This design was run with a modified .lib file in place of the original IHP SG13G2 PDK's. Gate delays, capacitances and power were changed (see the excerpt below), so these are not the results of the original IHP SG13G2. The PDK's .lef, .gds and wire RC files are unchanged.

`src/rtl/multi_channel_timer.sv`:
```
// Multi-channel terminal-count timer: per-channel periodic/one-shot counters with one-cycle ticks.
// Define PRESCALE_EN to gate all channel counting with a shared prescaler strobe.
`timescale 1ns/1ps

// state | meaning
// IDLE  | count held at 0, no tick, waiting for start
// RUN   | counting enabled cycles up to the terminal value
module multi_channel_timer #(
   parameter int WIDTH    = 24,
   parameter int NUM_CH   = 4,
   parameter int PRESCALE = 12
) (
   input  logic                    clk,
   input  logic                    reset,
   input  logic [NUM_CH-1:0]       start,
   input  logic [NUM_CH-1:0]       stop,
   input  logic [NUM_CH-1:0]       en,
   input  logic [NUM_CH-1:0]       oneshot,
   input  logic [NUM_CH*WIDTH-1:0] num,
   output logic [NUM_CH-1:0]       tick,
   output logic [NUM_CH-1:0]       busy,
   output logic                    any_tick
);

   typedef enum logic {IDLE = 1'b0, RUN = 1'b1} state_t;

   state_t            state [NUM_CH];
   logic [WIDTH-1:0]  count [NUM_CH];
   logic [NUM_CH-1:0] adv;
   logic [NUM_CH-1:0] match;
   logic [NUM_CH-1:0] tick_nxt;
   logic              strobe;

`ifdef PRESCALE_EN
   localparam int PW = (PRESCALE > 0) ? $clog2(PRESCALE + 1) : 1;
   logic [PW-1:0] pre_cnt;

   // free-running; start does not realign the prescaler phase
   assign strobe = (pre_cnt == PW'(PRESCALE));

   always_ff @(posedge clk or negedge reset) begin
      if (!reset) begin
         pre_cnt <= '0;
      end else if (strobe) begin
         pre_cnt <= '0;
      end else begin
         pre_cnt <= pre_cnt + PW'(1);
      end
   end
`else
   assign strobe = 1'b1;
`endif

   always_comb begin
      adv      = '0;
      match    = '0;
      tick_nxt = '0;
      busy     = '0;
      for (int i = 0; i < NUM_CH; i++) begin
         adv[i]      = en[i] & strobe;
         match[i]    = (count[i] == num[i*WIDTH +: WIDTH]);
         // stop and start both override a coincident terminal match
         tick_nxt[i] = !stop[i] && !start[i] && (state[i] == RUN) && adv[i] && match[i];
         busy[i]     = (state[i] == RUN);
      end
   end

   always_ff @(posedge clk or negedge reset) begin
      if (!reset) begin
         for (int i = 0; i < NUM_CH; i++) begin
            state[i] <= IDLE;
            count[i] <= '0;
         end
         tick     <= '0;
         any_tick <= 1'b0;
      end else begin
         tick     <= tick_nxt;
         any_tick <= |tick_nxt;
         for (int i = 0; i < NUM_CH; i++) begin
            if (stop[i]) begin
               state[i] <= IDLE;
               count[i] <= '0;
            end else if (start[i]) begin
               state[i] <= RUN;
               count[i] <= '0;
            end else if ((state[i] == RUN) && adv[i]) begin
               if (match[i]) begin
                  count[i] <= '0;
                  if (oneshot[i]) begin
                     state[i] <= IDLE;
                  end
               end else begin
                  count[i] <= count[i] + WIDTH'(1);
               end
            end
         end
      end
   end

endmodule
```
`config.mk`:
```
export PLATFORM = ihp-sg13g2
export DESIGN_NAME = multi_channel_timer
export DESIGN_NICKNAME = d
export VERILOG_FILES = /design/src/rtl/multi_channel_timer.sv
export SDC_FILE = /design/constraint.sdc
export NUM_CORES = 1
export LEC_CHECK = 0
export BUFFER_PORTS_ARGS = -buffer_cell sg13g2_buf_2
export CORE_UTILIZATION = 50
export CTS_BUF_LIST = sg13g2_buf_8
export DETAILED_ROUTE_END_ITERATION = 6
export LIB_FILES = /design/modified/sg13g2_stdcell_typ_1p20V_25C.lib
export PLACE_DENSITY = 0.85
export SLEW_MARGIN = 0
export SYNTH_ARGS = -nofsm -noshare
export SYNTH_HDL_FRONTEND = slang
export SYNTH_SLANG_ARGS = --single-unit
```
`constraint.sdc`:
```
create_clock -name clk -period 1.15 [get_ports clk]
set_input_delay 0.1725 -clock clk [delete_from_list [all_inputs] [get_ports clk]]
set_output_delay 0.1725 -clock clk [all_outputs]
set_load 0.1 [all_outputs]
```
`ihp-sg13g2_excerpts/config.mk`:
```
# Excerpt of ihp-sg13g2/config.mk
# The design's config.mk overrides what is set with ?=.
export DONT_USE_CELLS += \
sg13g2_lgcp_1 \
sg13g2_sighold \
sg13g2_slgcp_1 \
sg13g2_dfrbp_2
export CORE_MARGIN ?= 17.5
export PLACE_DENSITY ?= 0.65
export MIN_ROUTING_LAYER    ?= Metal2
export MAX_ROUTING_LAYER    ?= Metal5
```
`ihp-sg13g2_excerpts/tech.lef`:
```
# Excerpt of ihp-sg13g2/lef/sg13g2_tech.lef
LAYER Metal1
  TYPE ROUTING ;
  DIRECTION HORIZONTAL ;
  PITCH 0.42 ;
  WIDTH 0.16 ;
END Metal1
LAYER Metal2
  TYPE ROUTING ;
  DIRECTION VERTICAL ;
  PITCH 0.48 ;
  WIDTH 0.20 ;
END Metal2
LAYER Metal3
  TYPE ROUTING ;
  DIRECTION HORIZONTAL ;
  PITCH 0.42 ;
  WIDTH 0.20 ;
END Metal3
LAYER Metal4
  TYPE ROUTING ;
  DIRECTION VERTICAL ;
  PITCH 0.48 ;
  WIDTH 0.20 ;
END Metal4
LAYER Metal5
  TYPE ROUTING ;
  DIRECTION HORIZONTAL ;
  PITCH 0.42 ;
  WIDTH 0.20 ;
END Metal5
# Excerpt of ihp-sg13g2/lef/sg13g2_stdcell.lef
SITE CoreSite
  CLASS CORE ;
  SIZE 0.48 BY 3.78 ;
END CoreSite
```
`ihp-sg13g2_excerpts/setRC.tcl`:
```
# Excerpt of ihp-sg13g2/setRC.tcl
# Resistance in kohm and capacitance in pF, per um of wire. Final timing uses extracted values instead.
set_layer_rc -layer Metal2 -resistance 2.53519E-03 -capacitance 1.69121E-04
set_layer_rc -layer Metal3 -resistance 1.54329E-03 -capacitance 1.82832E-04
set_layer_rc -layer Metal4 -resistance 6.31424E-04 -capacitance 1.66454E-04
set_layer_rc -layer Metal5 -resistance 6.84051E-04 -capacitance 8.57431E-05
set_wire_rc -signal -resistance 2.07259E-03 -capacitance 1.73072E-04
set_wire_rc -clock -resistance 2.48603E-03 -capacitance 1.44812E-04
```
`ihp-sg13g2_excerpts/modified/cells.lib`:
```
/* modified .lib (not the original values) */
/* An excerpt, not the whole library; the values are the modified ones that the flow read. Cells:
   for some kinds of gate, the type with the most instances after synthesis of run 1. It also covers
   part of the worst setup path after layout of run 1. Delay tables are given for some arcs of that
   path, cut to the rows and columns near its slews and loads. Of an arc's conditions, only those
   that set its delay on the path are kept. The other tables are samples, cut to their first index
   points. Other cells, attributes and tables are omitted. */
/* /design/modified/sg13g2_stdcell_typ_1p20V_25C.lib (modified) */
library (sg13g2_stdcell_typ_1p20V_25C) {
  delay_model : table_lookup;
  capacitive_load_unit (1,pf);
  leakage_power_unit : "1pW";
  time_unit : "1ns";
  voltage_unit : "1V";
  nom_voltage : 1.2;
  power_lut_template (POWER_7x7ds1) {
    variable_1 : input_transition_time;
    variable_2 : total_output_net_capacitance;
  }
  lu_table_template (TIMING_DELAY_7x7ds1) {
    variable_1 : input_net_transition;
    variable_2 : total_output_net_capacitance;
  }
  power_lut_template (passive_POWER_7x1ds1) {
    variable_1 : input_transition_time;
  }
  cell (sg13g2_a21o_1) {
    area : 12.7008;
    pin (X) {
      direction : "output";
      function : "((A1*A2)+B1)";
      max_capacitance : 0.3;
      timing () {
        related_pin : "A2";
        timing_sense : positive_unate;
        timing_type : combinational;
        when : "!B1";
        cell_rise (TIMING_DELAY_7x7ds1) {
          index_1 ("0.0186, 0.0966");
          index_2 ("0.001, 0.0234");
          values ( \
            "0.10417, 0.190992", \
            "0.145031, 0.232374" \
          );
        }
      }
    }
    pin (A1) {
      direction : "input";
      capacitance : 0.00222842;
      rise_capacitance : 0.00222218;
      fall_capacitance : 0.00223466;
    }
    pin (A2) {
      direction : "input";
      capacitance : 0.00230202;
      rise_capacitance : 0.00233814;
      fall_capacitance : 0.00226589;
    }
    pin (B1) {
      direction : "input";
      capacitance : 0.00215794;
      rise_capacitance : 0.00221069;
      fall_capacitance : 0.00210519;
    }
  }
  cell (sg13g2_a21oi_1) {
    area : 9.072;
    cell_leakage_power : 172.86;
    pin (Y) {
      direction : "output";
      function : "!((A1*A2)+B1)";
      max_capacitance : 0.3;
    }
    pin (A1) {
      direction : "input";
      capacitance : 0.00247141;
      rise_capacitance : 0.00244845;
      fall_capacitance : 0.00249437;
    }
    pin (A2) {
      direction : "input";
      capacitance : 0.00250058;
      rise_capacitance : 0.00253857;
      fall_capacitance : 0.00246259;
    }
    pin (B1) {
      direction : "input";
      capacitance : 0.0023602;
      rise_capacitance : 0.00241802;
      fall_capacitance : 0.00230239;
    }
  }
  cell (sg13g2_and4_1) {
    area : 14.5152;
    cell_leakage_power : 279.513;
    pin (X) {
      direction : "output";
      function : "(A*B*C*D)";
      max_capacitance : 0.3;
      timing () {
        related_pin : "A";
        timing_sense : positive_unate;
        timing_type : combinational;
        cell_rise (TIMING_DELAY_7x7ds1) {
          index_1 ("0.0186, 0.0966");
          index_2 ("0.001, 0.0234, 0.039");
          values ( \
            "0.0967155, 0.167152, 0.205885", \
            "0.122281, 0.193301, 0.231965" \
          );
        }
      }
    }
    pin (A) {
      direction : "input";
      capacitance : 0.00180103;
      rise_capacitance : 0.00179086;
      fall_capacitance : 0.00181119;
    }
    pin (B) {
      direction : "input";
      capacitance : 0.0018968;
      rise_capacitance : 0.001923;
      fall_capacitance : 0.0018706;
    }
    pin (C) {
      direction : "input";
      capacitance : 0.0018933;
      rise_capacitance : 0.00192658;
      fall_capacitance : 0.00186003;
    }
    pin (D) {
      direction : "input";
      capacitance : 0.00189935;
      rise_capacitance : 0.0019398;
      fall_capacitance : 0.0018589;
    }
  }
  cell (sg13g2_buf_1) {
    area : 7.2576;
    cell_leakage_power : 111.42;
    pin (X) {
      direction : "output";
      function : "A";
      max_capacitance : 0.3;
      timing () {
        related_pin : "A";
        timing_sense : positive_unate;
        timing_type : combinational;
        cell_rise (TIMING_DELAY_7x7ds1) {
          index_1 ("0.0186, 0.0966, 0.174");
          index_2 ("0.0234, 0.039, 0.0648");
          values ( \
            "0.0807205, 0.111224, 0.161573", \
            "0.10446, 0.135012, 0.185283", \
            "0.119545, 0.15004, 0.200395" \
          );
        }
      }
    }
    pin (A) {
      direction : "input";
      capacitance : 0.00158437;
      rise_capacitance : 0.00160491;
      fall_capacitance : 0.00156383;
    }
  }
  cell (sg13g2_dfrbpq_1) {
    area : 48.9888;
    cell_leakage_power : 597.304;
    pin (Q) {
      direction : "output";
      function : "IQ";
      max_capacitance : 0.3;
      timing () {
        related_pin : "CLK";
        timing_sense : non_unate;
        timing_type : rising_edge;
        cell_fall (TIMING_DELAY_7x7ds1) {
          index_1 ("0.0186, 0.0966");
          index_2 ("0.0234, 0.039");
          values ( \
            "0.135927, 0.158425", \
            "0.160454, 0.183042" \
          );
        }
      }
    }
    pin (CLK) {
      direction : "input";
      capacitance : 0.00193878;
      rise_capacitance : 0.00207854;
      fall_capacitance : 0.00177571;
      internal_power () {
        rise_power (passive_POWER_7x1ds1) {
          index_1 ("0.0186, 0.0966");
          values ( \
            "0.013698, 0.013219" \
          );
        }
      }
    }
    pin (D) {
      direction : "input";
      capacitance : 0.000993734;
      rise_capacitance : 0.000986671;
      fall_capacitance : 0.0010008;
    }
    pin (RESET_B) {
      direction : "input";
      capacitance : 0.00356066;
      rise_capacitance : 0.00356761;
      fall_capacitance : 0.00355487;
    }
    ff (IQ,IQN) {
      clear : "RESET_B'";
      clocked_on : "CLK";
      next_state : "D";
    }
  }
  cell (sg13g2_inv_1) {
    area : 5.4432;
    cell_leakage_power : 105.215;
    pin (Y) {
      direction : "output";
      function : "!(A)";
      max_capacitance : 0.3;
      timing () {
        related_pin : "A";
        timing_sense : negative_unate;
        timing_type : combinational;
        cell_rise (TIMING_DELAY_7x7ds1) {
          index_1 ("0.0186, 0.0966, 0.174");
          index_2 ("0.001, 0.0234");
          values ( \
            "0.0137783, 0.0568809", \
            "0.0266884, 0.0853439", \
            "0.0331377, 0.10789" \
          );
        }
      }
    }
    pin (A) {
      direction : "input";
      capacitance : 0.00203589;
      rise_capacitance : 0.00207263;
      fall_capacitance : 0.00199915;
    }
  }
  cell (sg13g2_nand2_1) {
    area : 7.2576;
    cell_leakage_power : 86.1203;
    pin (Y) {
      direction : "output";
      function : "!(A*B)";
      max_capacitance : 0.3;
    }
    pin (A) {
      direction : "input";
      capacitance : 0.00204901;
      rise_capacitance : 0.00207862;
      fall_capacitance : 0.0020194;
    }
    pin (B) {
      direction : "input";
      capacitance : 0.00211447;
      rise_capacitance : 0.00219818;
      fall_capacitance : 0.00203074;
    }
  }
  cell (sg13g2_nand4_1) {
    area : 10.8864;
    pin (Y) {
      direction : "output";
      function : "!(A*B*C*D)";
      max_capacitance : 0.3;
      timing () {
        related_pin : "B";
        timing_sense : negative_unate;
        timing_type : combinational;
        cell_fall (TIMING_DELAY_7x7ds1) {
          index_1 ("0.0966, 0.174");
          index_2 ("0.001, 0.0234");
          values ( \
            "0.0679731, 0.196857", \
            "0.0808752, 0.218116" \
          );
        }
      }
    }
    pin (A) {
      direction : "input";
      capacitance : 0.00203843;
      rise_capacitance : 0.00206075;
      fall_capacitance : 0.0020161;
    }
    pin (B) {
      direction : "input";
      capacitance : 0.00213734;
      rise_capacitance : 0.00220596;
      fall_capacitance : 0.00206872;
    }
    pin (C) {
      direction : "input";
      capacitance : 0.00215064;
      rise_capacitance : 0.00222828;
      fall_capacitance : 0.002073;
    }
    pin (D) {
      direction : "input";
      capacitance : 0.00212953;
      rise_capacitance : 0.0022161;
      fall_capacitance : 0.00204297;
    }
  }
  cell (sg13g2_nor2_1) {
    area : 7.2576;
    cell_leakage_power : 108.63;
    pin (Y) {
      direction : "output";
      function : "!(A+B)";
      max_capacitance : 0.3;
      internal_power () {
        related_pin : "B";
        rise_power (POWER_7x7ds1) {
          index_1 ("0.0186, 0.0966, 0.174");
          index_2 ("0.001, 0.0234");
          values ( \
            "0.00266232, 0.00316028", \
            "0.00256289, 0.00285839", \
            "0.00274655, 0.00283202" \
          );
        }
      }
    }
    pin (A) {
      direction : "input";
      capacitance : 0.00255417;
      rise_capacitance : 0.00253023;
      fall_capacitance : 0.00257811;
    }
    pin (B) {
      direction : "input";
      capacitance : 0.00245201;
      rise_capacitance : 0.00251393;
      fall_capacitance : 0.00239009;
    }
  }
  cell (sg13g2_nor4_1) {
    area : 10.8864;
    pin (Y) {
      direction : "output";
      function : "!(A+B+C+D)";
      max_capacitance : 0.3;
      timing () {
        related_pin : "C";
        timing_sense : negative_unate;
        timing_type : combinational;
        cell_rise (TIMING_DELAY_7x7ds1) {
          index_1 ("0.0186, 0.0966");
          index_2 ("0.001, 0.0234");
          values ( \
            "0.065413, 0.244247", \
            "0.0814492, 0.261559" \
          );
        }
      }
    }
    pin (A) {
      direction : "input";
      capacitance : 0.00250887;
      rise_capacitance : 0.00248002;
      fall_capacitance : 0.00253772;
    }
    pin (B) {
      direction : "input";
      capacitance : 0.00252252;
      rise_capacitance : 0.00251485;
      fall_capacitance : 0.00253018;
    }
    pin (C) {
      direction : "input";
      capacitance : 0.00249676;
      rise_capacitance : 0.00250838;
      fall_capacitance : 0.00248512;
    }
    pin (D) {
      direction : "input";
      capacitance : 0.00237938;
      rise_capacitance : 0.00245655;
      fall_capacitance : 0.00230221;
    }
  }
  cell (sg13g2_o21ai_1) {
    area : 9.072;
    cell_leakage_power : 143.103;
    pin (Y) {
      direction : "output";
      function : "!((A1+A2)*B1)";
      max_capacitance : 0.3;
      timing () {
        related_pin : "A1";
        timing_sense : negative_unate;
        timing_type : combinational;
        cell_rise (TIMING_DELAY_7x7ds1) {
          index_1 ("0.0186, 0.0966");
          index_2 ("0.001, 0.0234");
          values ( \
            "0.0741941, 0.248226", \
            "0.105837, 0.284196" \
          );
        }
      }
    }
    pin (A1) {
      direction : "input";
      capacitance : 0.0034727;
      rise_capacitance : 0.00356811;
      fall_capacitance : 0.00337729;
    }
    pin (A2) {
      direction : "input";
      capacitance : 0.00344082;
      rise_capacitance : 0.00363337;
      fall_capacitance : 0.00324827;
    }
    pin (B1) {
      direction : "input";
      capacitance : 0.00330592;
      rise_capacitance : 0.00339861;
      fall_capacitance : 0.00321323;
    }
  }
  cell (sg13g2_or2_1) {
    area : 9.072;
    cell_leakage_power : 143.619;
    pin (X) {
      direction : "output";
      function : "(A+B)";
      max_capacitance : 0.3;
      timing () {
        related_pin : "A";
        timing_sense : positive_unate;
        timing_type : combinational;
        cell_rise (TIMING_DELAY_7x7ds1) {
          index_1 ("0.0186, 0.0966");
          index_2 ("0.001, 0.0234");
          values ( \
            "0.0496027, 0.10766", \
            "0.0823068, 0.140825" \
          );
        }
      }
    }
    pin (A) {
      direction : "input";
      capacitance : 0.00239469;
      rise_capacitance : 0.00238552;
      fall_capacitance : 0.00240384;
    }
    pin (B) {
      direction : "input";
      capacitance : 0.00222821;
      rise_capacitance : 0.00227849;
      fall_capacitance : 0.00217791;
    }
  }
  cell (sg13g2_xor2_1) {
    area : 14.5152;
    cell_leakage_power : 308.644;
    pin (X) {
      direction : "output";
      function : "(A^B)";
      max_capacitance : 0.3;
      timing () {
        related_pin : "A";
        timing_sense : positive_unate;
        timing_type : combinational;
        when : "!B";
        cell_fall (TIMING_DELAY_7x7ds1) {
          index_1 ("0.0186, 0.0966, 0.174");
          index_2 ("0.001, 0.0234");
          values ( \
            "0.08941, 0.152174", \
            "0.118914, 0.182712", \
            "0.138743, 0.204309" \
          );
        }
      }
      internal_power () {
        related_pin : "B";
        rise_power (POWER_7x7ds1) {
          index_1 ("0.0186, 0.0966, 0.174");
          index_2 ("0.001, 0.0234");
          values ( \
            "0.00556616, 0.00523819", \
            "0.0050203, 0.00497681", \
            "0.00489838, 0.00491497" \
          );
        }
      }
    }
    pin (A) {
      direction : "input";
      capacitance : 0.00430895;
      rise_capacitance : 0.00436024;
      fall_capacitance : 0.00425766;
    }
    pin (B) {
      direction : "input";
      capacitance : 0.00385171;
      rise_capacitance : 0.00391258;
      fall_capacitance : 0.00379084;
    }
  }
}
```
# results with the modified .lib
* Use of the excerpt's cells after synthesis of run 1 *
instances and area
  cell type         count  area of all instances (um^2)
  xor2_1            109    1582.2
  dfrbpq_1          105    5143.8
  nor2_1            104    754.8
  nand2_1           40     290.3
  buf_1             35     254.0
  nand4_1           33     359.3
  nor4_1            16     174.2
  inv_1             12     65.3
  o21ai_1           9      81.6
  and4_1            8      116.1
  a21oi_1           7      63.5
  a21o_1            6      76.2
  or2_1             4      36.3
  other types (18)  176    2233.5
  all cells         664    11231.1

* Slew, load and delay along the final worst setup path of run 1 *
Loads are pin plus wire capacitance. Wire resistance can move a delay away from a plain table lookup.

launch
  path kind = reg-to-reg
  clock arrival at the launching flip-flop = 0.1326 ns

arcs
  cell type  arc       transitions   wire delay to the input (ns)  input transition (ns)  output load (pF)  arc delay (ns)  arrival at the output (ns)
  dfrbpq_1   CLK to Q  rise to fall  0.0000                        0.0207                 0.0330            0.1502          0.2829
  xor2_1     A to X    fall to fall  0.0002                        0.0694                 0.0081            0.1287          0.4118
  nor4_1     C to Y    fall to rise  0.0001                        0.0719                 0.0058            0.1147          0.5267
  nand4_1    B to Y    rise to fall  0.0001                        0.1049                 0.0138            0.1432          0.6699
  nor3_2     B to Y    fall to rise  0.0003                        0.1296                 0.0146            0.1065          0.7767
  a21o_1     A2 to X   rise to rise  0.0000                        0.0874                 0.0117            0.1819          0.9586
  buf_1      A to X    rise to rise  0.0001                        0.0748                 0.0300            0.1104          1.0691
  nor2_1     A to Y    rise to fall  0.0003                        0.0897                 0.0042            0.0396          1.1091

end of the path
  arrival time = 1.1091 ns
  required time = 1.2086 ns
  path slack = 0.0995 ns

# results with the modified .lib
==> qor.csv, run 1 <==
stage;metric;value;unit
drt;vias per inst;5.817;
drt;WL Metal3;8.587;mm
floorplan;core area;22010;µm²
timing;Max Freq;951.9;MHz
finish;post-route design area;12520;µm²
finish;layout cell share with drive strength beyond 1;0.1914;
logic_synthesis;Commonest cells post-synth;xor2_1, dfrbpq_1, nor2_1, xnor2_1, nand2_1;
cts;clock root buffer;buf_8;
drt;1st-pass router iterations;4;
pwr;clock power share;0.209;
cts;CTS Hold Bufs;0;
cts;CTS Buf Count;17;
place;count of input and output buffers;122;
cts;CTS H-tree depth;4;
critical_path;CP arrival;1.11;ns
grt;via count of the first global-routing pass;4886;
grt;GR Util Metal2;0.2096;
place;RePlAce Congestion;0.5276;
timing;max-fanout violation count;1;
critical_path;crit path kind;reg -> reg;
drt;Post-DRT Antenna Nets;0;
finish;Fillers;1168;
cts;post-CTS sizing;0;
floorplan;num ports;123;
logic_synthesis;Cells after Synth;664;
status;failing checks;fanout limit;
floorplan;row count;39;
logic_synthesis;top-count cell post-synth;xor2_1;
grt;first-pass GRT wire length;32.00;mm
grt;Metal4 usage;0.002239;
timing;Tmin final;1.051;ns
pwr;leakage power;0.6945;µW
timing;RSZ-0062 raised after global routing;false;
grt;initial antenna violation count;0;
floorplan;Die H;184.9;µm
critical_path;crit path launch type;flop;
status;status;finished with violations;
finish;fin util;0.5691;
pwr;switching share of power;0.1106;
pwr;total power draw;8271;µW
logic_synthesis;leading post-synthesis cells by cell area;dfrbpq_1, xor2_1, xnor2_1;
timing;setup_tns;0;ns
logic_synthesis;post-synthesis net count;778;
drt;vias;4619;
drt;WL Metal4;398;µm
place;DP HPWL;16.44;mm
floorplan;Tap Count;0;
timing;# setup viols final;0;
timing;Slew @ Worst Pin;0.2028;ns
logic_synthesis;Ys Warns;1;
logic_synthesis;top cell type by total area after synthesis;dfrbpq_1;
timing;Pins Over Slew Limit;0;
pwr;Power Internal;7356;µW
grt;GRT Resource Usage Total;0.08141;
drt;average wire per standard cell;25.66;µm
cts;TritonCTS clock tree;built;
cts;CTS clk-pin slew, worst paths;0.02;ns
logic_synthesis;Avg Cell Area, Syn;16.91;µm²
pwr;maximum vdd ir drop;12580;µV
critical_path;crit end category;flop;
timing;final hold slack;0.1265;ns
timing;ratio of final minimum period to clock period;0.9135;
pwr;PD cells;660.4;nW/µm²
grt;largest net degree at the start of global routing;17;
pwr;Net Sw Power;914.8;µW
timing;clock skew;0.002741;ns
logic_synthesis;Syn Std Cell Area;11230;µm²
grt;Metal3 Usage GRT;0.1232;
finish;Area Overhead vs Synth;11.52;%
cts;clock net sink count;105;
floorplan;initial core utilization;0.5103;
finish;multi-input logic area;5494;µm²
drt;WL final;20.37;mm
timing;Worst slew margin;0.9191;
logic_synthesis;Unique masters post-synth;31;
floorplan;Die Area;34180;µm²
pwr;Comb power frac;0.045;
critical_path;crit-path max FO;8;
grt;busiest grt layer;Metal2;
pwr;Sequential Power Share;0.746;
cts;worst-skew pair later-pin latency;0.13;ns
logic_synthesis;ys flop type;dfrbpq_1;
timing;final-report hold violation count;0;
logic_synthesis;Synth Register Bits;105;
drt;length of routed wiring on Metal2;11.39;mm
logic_synthesis;top cell type's share of synthesized area;0.4580;
cts;Clock Tree Buf Depth;2;
cts;Setup Buffers After CTS;0;
drt;Remaining DRCs;0;
hold_path;hold crit path type;in -> reg;
logic_synthesis;register area share after synthesis;0.4580;
finish;nets;903;
finish;Reg area;5144;µm²
place;area of placed instances;12090;µm²
floorplan;Die W;184.9;µm
critical_path;CP required;1.21;ns
finish;n_diodes;0;
job;Max-cap violations;0;
grt;grt ovf;0;
drt;1st-iter DRT viols;289;
==> state kept, by name, summed over array words and instances (netlist names) <==
| name | count |
|---|---|
| count | 96 |
| any_tick | 1 |
| tick | 4 |
| busy | 4 |
==> per-layer routing <==
metal   up-vias  share of wire
Metal5        -              0
Metal4        0          0.020
Metal3       68           0.42
Metal2     2039           0.56
Metal1     2512              -
==> cell usage in the layout, fill, tap and decap left out, types with 8 or more instances in the layout <==
master and instances:
buf_2 126, xor2_1 109, dfrbpq_1 105, nor2_1 104
xnor2_1 76, nand2_1 40, nand3_1 36, nand4_1 33
buf_1 33, nor3_1 19, inv_1 19, buf_8 17
nor4_1 16, o21ai_1 9, and4_1 8
==> power groups by stage <==
| stage | clock [µW] | combinational, µW | sequential (µW) |
|---|---|---|---|
| final | 1730 | 370 | 6170 |
| after global routing | 1890 | 408 | 6170 |
| after CTS | 1780 | 372 | 6170 |
| after detailed placement | 0 | 369 | 6210 |
| after global placement | 0 | 363 | 6210 |
| after floorplan | 0 | 125 | 6240 |
==> final timing paths <==
| check | from | slack [ns] | end | cells past startpoint |
|---|---|---|---|---|
| worst max-delay path | count[83] | 0.1 | count[86] | 7 |
| worst min-delay path | stop[0] | 0.13 | busy[0] | 2 |
| worst max register to register | count[83] | 0.1 | count[86] | 7 |
| worst min register to register | busy[0] | 0.19 | busy[0] | 2 |
| max in group asynchronous | reset | 0.60 | count[93] | 4 |
| min in group asynchronous | reset | 0.18 | count[65] | 1 |
==> per-stage QoR <==
| step | instances | setup WS, ns |
|---|---|---|
| 2_1_floorplan | 664 | 0.09114 |
| 3_3_place_gp | 770 | 0.08619 |
| 3_5_place_dp | 770 | 0.07976 |
| 4_1_cts | 794 | 0.1170 |
| 5_1_grt | 794 | 0.01597 |
| 6_report | 794 | 0.09948 |
==> cells by family (layout without fill, tap and decap cells) <==
kind of cell              Yosys count  after routing  share of synthesized area
AOI/OAI and AO/OA                  23             23                    0.02100
xor gates and xnor gates          185            185                     0.2391
DFF                               105            105                     0.4580
buffers and inverters              65            195                    0.05283
and+or+nand+nor                   286            286                     0.2291
==> worst max-delay path: stages (launching register included) <==
cell and delay (ns):
dfrbpq_1 0.15, xor2_1 0.13, nor4_1 0.11, nand4_1 0.14, nor3_2 0.11, a21o_1 0.18, buf_1 0.11, nor2_1 0.04
==> area by class of cell <==
cell class	count	share of cell area
Multi-Input combinational cell	494	0.4386
Clock inverter	7	0.003042
Clock buffer	17	0.03202
Inverter	12	0.005215
Sequential cell	105	0.4107
Timing Repair Buffer	159	0.1104
No activity file was read; power rests on OpenSTA's default activity.
==> run 2: changes to the inputs <==
==> constraint.sdc (replaced) <==
create_clock -name clk -period 1.15 [get_ports clk]
set_input_delay 0.0575 -clock clk [delete_from_list [all_inputs] [get_ports clk]]
set_output_delay 0.0575 -clock clk [all_outputs]
set_load 0.1 [all_outputs]
# results with the modified .lib
==> qor.csv, run 2 (same netlist as run 1, synthesis figures left out) <==
stage;metric;value;unit;change
pwr;PD cells;662.8;nW/µm²;+0.37%
status;failing checks;fanout limit;;
grt;via count of the first global-routing pass;4878;;-0.16%
timing;# setup viols final;0;;unchanged
floorplan;initial core utilization;0.5103;;unchanged
cts;CTS clk-pin slew, worst paths;0.02;ns;about the same
floorplan;Die H;184.9;µm;unchanged
critical_path;crit path launch type;input port;;
floorplan;num ports;123;;unchanged
pwr;Sequential Power Share;0.744;;-0.002
cts;CTS Buf Count;17;;unchanged
pwr;Power Internal;7357;µW;about the same
finish;most common cell after layout, fill and taps aside;buf_2;;
critical_path;FF-to-FF End;count[21];;
pwr;maximum vdd ir drop;8885;µV;-29%
floorplan;Tap Count;0;;unchanged
critical_path;worst r2r src;count[13];;
drt;1st-pass router iterations;4;;unchanged
finish;max reg flops;96;;unchanged
timing;Tmin final;1.034;ns;-0.01627 ns
timing;Pins Over Slew Limit;0;;unchanged
critical_path;Reg2Reg Depth;6;;-1
drt;Post-DRT Antenna Nets;0;;unchanged
timing;final-report hold violation count;0;;unchanged
job;Max-cap violations;0;;unchanged
floorplan;Die Area;34180;µm²;unchanged
pwr;clock power share;0.211;;+0.002
drt;WL final;20.28;mm;-0.46%
critical_path;r2r setup slk;0.14;ns;+0.04 ns
finish;Cell Count, Final, Fillers Out;792;;-0.25%
drt;Remaining DRCs;0;;unchanged
drt;vias per inst;5.848;;+0.53%
timing;final hold slack;0.01384;ns;-0.1127 ns
finish;Area Overhead vs Synth;11.47;%;about the same
grt;largest net degree at the start of global routing;17;;unchanged
drt;WL Metal4;332;µm;-17%
timing;setup_tns;0;ns;unchanged
floorplan;Die W;184.9;µm;unchanged
grt;first-pass GRT wire length;32.03;mm;about the same
critical_path;crit end category;flop;;
place;RePlAce Congestion;0.5286;;+0.19%
grt;initial antenna violation count;0;;unchanged
pwr;leakage power;0.6902;µW;-0.62%
timing;max-fanout violation count;1;;unchanged
timing;clock skew;0.003286;ns;+0.0005451 ns
timing;Max Freq;966.9;MHz;+1.6%
status;status;finished with violations;;
drt;average wire per standard cell;25.60;µm;-0.21%
pwr;Net Sw Power;940.1;µW;+2.8%
critical_path;Critical Path Source;stop[0];;
timing;Slew @ Worst Pin;0.2890;ns;+0.08614 ns
cts;clock net sink count;105;;unchanged
grt;GRT Resource Usage Total;0.08121;;-0.0002027
place;count of input and output buffers;122;;unchanged
finish;Most flops, register;count;;
cts;clock root buffer;buf_8;;
pwr;switching share of power;0.1133;;+0.002699
finish;commonest cells after routing, fill and taps aside;buf_2, xor2_1, dfrbpq_1, nor2_1, xnor2_1;;
drt;1st-iter DRT viols;268;;-7.3%
timing;RSZ-0062 raised after global routing;false;;
finish;layout cell share with drive strength beyond 1;0.1919;;+0.0004834
place;DP HPWL;16.42;mm;-0.12%
timing;ratio of final minimum period to clock period;0.8993;;-0.01415
grt;grt ovf;0;;unchanged
critical_path;CP arrival;1.10;ns;about the same
place;area of placed instances;12060;µm²;-0.20%
hold_path;Worst Hold Path EP;busy[3];;
hold_path;Worst Hold Depth;2;;unchanged
cts;TritonCTS clock tree;built;;
drt;vias;4632;;+0.28%
timing;Worst slew margin;0.8848;;-0.03436
cts;Clock Tree Buf Depth;2;;unchanged
finish;n_diodes;0;;unchanged
hold_path;hold path startpoint;stop[3];;
drt;length of routed wiring on Metal2;11.37;mm;-0.11%
critical_path;crit-path max FO;5;;-3
floorplan;core area;22010;µm²;unchanged
critical_path;CP required;1.21;ns;about the same
hold_path;hold crit path type;in -> reg;;
finish;nets;901;;-0.22%
drt;WL Metal3;8.574;mm;-0.15%
critical_path;crit path kind;in -> reg;;
place;Inst Count DP;767;;-0.39%
cts;CTS H-tree depth;4;;unchanged
finish;post-route design area;12520;µm²;about the same
cts;worst-skew pair later-pin latency;0.13;ns;about the same
floorplan;row count;39;;unchanged
pwr;Comb power frac;0.045;;about the same
## run 2: power groups by stage
| stage | logic [µW] | registers [µW] | clock network, µW |
|---|---|---|---|
| CTS | 378 | 6170 | 1780 |
| floorplan | 125 | 6240 | 0 |
| detailed placement | 374 | 6210 | 0 |
| finish | 376 | 6170 | 1750 |
| global placement | 367 | 6210 | 0 |
| global route | 414 | 6170 | 1900 |
## run 2: worst max path at each step
stage,slack [ns],cells past startpoint,to
2_1_floorplan,0.09,7,count[47]
3_3_place_gp,0.15,7,count[81]
3_5_place_dp,0.12,7,count[93]
4_1_cts,0.10,7,count[93]
5_1_grt,0.03,7,count[20]
6_report,0.12,9,count[79]
## run 2: repair_timing
| item | 4_1_cts | 5_1_grt |
|---|---|---|
| hold buffers | 1 | 0 |
| gates resized for setup | 0 | 1 |
| setup buffers | 0 | 0 |
| endpoints found under the setup margin | 0 | 18 |
| endpoints found under the hold margin | 1 | 0 |
## run 2: stage by stage
stage | power, µW | util | setup slack, ns
finish | 8298 | 0.5689 | 0.1157
global route | 8483 | 0.5689 | 0.02807
CTS | 8331 | 0.5688 | 0.1035
detailed placement | 6584 | 0.5481 | 0.1197
global placement | 6576 | 0.5481 | 0.1460
floorplan | 6366 | - | 0.09114
## run 2: worst max-delay path, cell delays in order
cell and delay (ns):
dlygate4sd3_1 0.25, buf_2 0.06, or2_1 0.12, o21ai_1 0.27, buf_1 0.11, nor3_1 0.05, nand3_1 0.04, xor2_1 0.11
nor2_1 0.03
## run 2: area by class of cell
| type | count | area (µm²) |
|---|---|---|
| Fill cell | 1194 | 9488 |
| Multi-Input combinational cell | 494 | 5496 |
| Sequential cell | 105 | 5144 |
| Timing Repair Buffer | 157 | 1375 |
| Clock buffer | 17 | 401.0 |
| Inverter | 12 | 65.32 |
| Clock inverter | 7 | 38.10 |
## run 2: layer usage
layer,global-route usage,share of wire
Metal2,0.2122,0.56
Metal5,0,0
Metal4,0,0.016
Metal3,0.1222,0.42
==> run 3: changes to the inputs <==
Settings changed: MAX_ROUTING_LAYER set to Metal4.
# results with the modified .lib
==> qor.csv, run 3 (same netlist as run 1, synthesis figures left out) <==
stage;metric;value;unit;change
critical_path;crit path launch type;input port;;
drt;1st-pass router iterations;4;;unchanged
cts;Clock Tree Buf Depth;2;;unchanged
place;RePlAce Congestion;0.6586;;+25%
drt;Post-DRT Antenna Nets;0;;unchanged
timing;clock skew;0.003544;ns;+0.0002582 ns
grt;initial antenna violation count;0;;unchanged
pwr;maximum vdd ir drop;8876;µV;-0.10%
place;count of input and output buffers;122;;unchanged
floorplan;row count;39;;unchanged
timing;Tmin final;1.044;ns;+0.009599 ns
drt;average wire per standard cell;25.63;µm;about the same
critical_path;critical-path cell list;dlygate4sd3_1 > buf_2 > or2_1 > o21ai_1 > buf_1 > nor3_1 > nand3_1 > xor2_1 > nor2_1;;
finish;n_diodes;0;;unchanged
critical_path;crit-path max FO;5;;unchanged
timing;max-fanout violation count;1;;unchanged
drt;length of routed wiring on Metal2;11.43;mm;+0.54%
place;DP HPWL;16.42;mm;unchanged
cts;clock net sink count;105;;unchanged
critical_path;CP arrival;1.11;ns;about the same
critical_path;crit end category;flop;;
finish;Most flops, register;count;;
floorplan;Die Area;34180;µm²;unchanged
timing;final-report hold violation count;0;;unchanged
critical_path;CP required;1.21;ns;about the same
floorplan;core area;22010;µm²;unchanged
pwr;total power draw;8297;µW;about the same
timing;Worst slew margin;0.8821;;-0.002664
finish;layout cell share with drive strength beyond 1;0.1919;;unchanged
cts;CTS Buf Count;17;;unchanged
grt;first-pass GRT wire length;32.11;mm;+0.27%
drt;vias;4628;;-0.086%
floorplan;num ports;123;;unchanged
floorplan;Die W;184.9;µm;unchanged
cts;CTS H-tree depth;4;;unchanged
drt;Remaining DRCs;0;;unchanged
hold_path;hold crit path type;in -> reg;;
grt;largest net degree at the start of global routing;17;;unchanged
drt;1st-iter DRT viols;265;;-1.1%
grt;GRT Resource Usage Total;0.1123;;+0.03112
finish;most common cell after layout, fill and taps aside;buf_2;;
finish;Fillers;1194;;unchanged
timing;# setup viols final;0;;unchanged
timing;Slew @ Worst Pin;0.2956;ns;+0.006680 ns
drt;vias per inst;5.843;;about the same
critical_path;cell with the largest stage delay on the worst path;o21ai_1;;
critical_path;largest stage delay on the critical path;0.28;ns;about the same
place;Inst Count DP;767;;unchanged
critical_path;Top delay family on crit path;buffers and inverters;;
critical_path;crit path kind;in -> reg;;
grt;via count of the first global-routing pass;4907;;+0.59%
timing;setup_tns;0;ns;unchanged
finish;Area Overhead vs Synth;11.47;%;unchanged
finish;commonest cells after routing, fill and taps aside;buf_2, xor2_1, dfrbpq_1, nor2_1, xnor2_1;;
finish;max reg flops;96;;unchanged
grt;grt ovf;0;;unchanged
cts;worst-skew pair later-pin latency;0.13;ns;about the same
status;status;finished with violations;;
timing;Pins Over Slew Limit;0;;unchanged
status;failing checks;fanout limit;;
timing;Max Freq;958.0;MHz;-0.92%
floorplan;Tap Count;0;;unchanged
cts;TritonCTS clock tree;built;;
timing;ratio of final minimum period to clock period;0.9077;;+0.008347
critical_path;WP buf/inv;3;;unchanged
pwr;leakage power;0.6902;µW;unchanged
pwr;PD cells;662.8;nW/µm²;about the same
drt;WL Metal4;276;µm;-17%
floorplan;Die H;184.9;µm;unchanged
cts;clock root buffer;buf_8;;
timing;RSZ-0062 raised after global routing;false;;
drt;WL Metal3;8.586;mm;+0.14%
cts;CTS clk-pin slew, worst paths;0.02;ns;about the same
finish;Cell Count, Final, Fillers Out;792;;unchanged
drt;WL final;20.30;mm;about the same
job;Max-cap violations;0;;unchanged
floorplan;initial core utilization;0.5103;;unchanged
finish;nets;901;;unchanged
run 3: metrics by stage:
stage	utilization	cell area (µm²)	hold WS [ns]	setup WS, ns
finish	0.5689	12520	0.01720	0.1061
global route	0.5689	12520	0.001789	0.02807
CTS	0.5688	12520	0.001685	0.1035
detailed placement	0.5481	12060	0.1463	0.1197
global placement	0.5481	12060	0.1451	0.1460
floorplan	-	11230	0.09408	0.09114
run 3: what timing repair did:
item / in CTS / in global routing
endpoints found under the hold margin: 1 / 0
gates resized for setup: 0 / 1
hold buffers: 1 / 0
endpoints found under the setup margin: 0 / 18
setup buffers: 0 / 0
run 3: power breakdown:
group | switching (µW) | total [µW] | internal (µW)
clock network | 728 | 1750 | 1020
registers | 8.78 | 6170 | 6160
logic | 204 | 376 | 173
run 3: cell type report:
type                       count  area, µm²  share of cell area
clock buffer                  17      401.0             0.03203
multi-input combinational    494       5496              0.4390
timing repair buffer         157       1375              0.1099
clock inverter                 7      38.10            0.003043
inverter                      12      65.32            0.005217
sequential                   105       5144              0.4109
run 3: final timing paths:
kind	startpoint	end	slack, ns	cells past startpoint
max	stop[0]	count[79]	0.11	9
min	stop[2]	busy[2]	0.02	2
max reg2reg	count[13]	count[21]	0.14	6
min reg2reg	busy[0]	busy[0]	0.20	2
max in group asynchronous	reset	count[45]	0.71	4
min in group asynchronous	reset	count[58]	0.05	1
run 3: worst register-to-register path, stage by stage, from the launching register on:
cell and delay, ns:
dfrbpq_1 0.15, and4_1 0.16, nand3_1 0.10, nor4_2 0.14, a21o_2 0.17, o21ai_1 0.06
a21o_1 0.14
run 3: layer usage:
layer   vias to the layer above  track usage  part of all wire
Metal1                     2514            -                 -
Metal2                     2053       0.2114              0.56
Metal3                       61       0.1226              0.42
Metal4                        0            0             0.014
Metal5                        -            -                 0
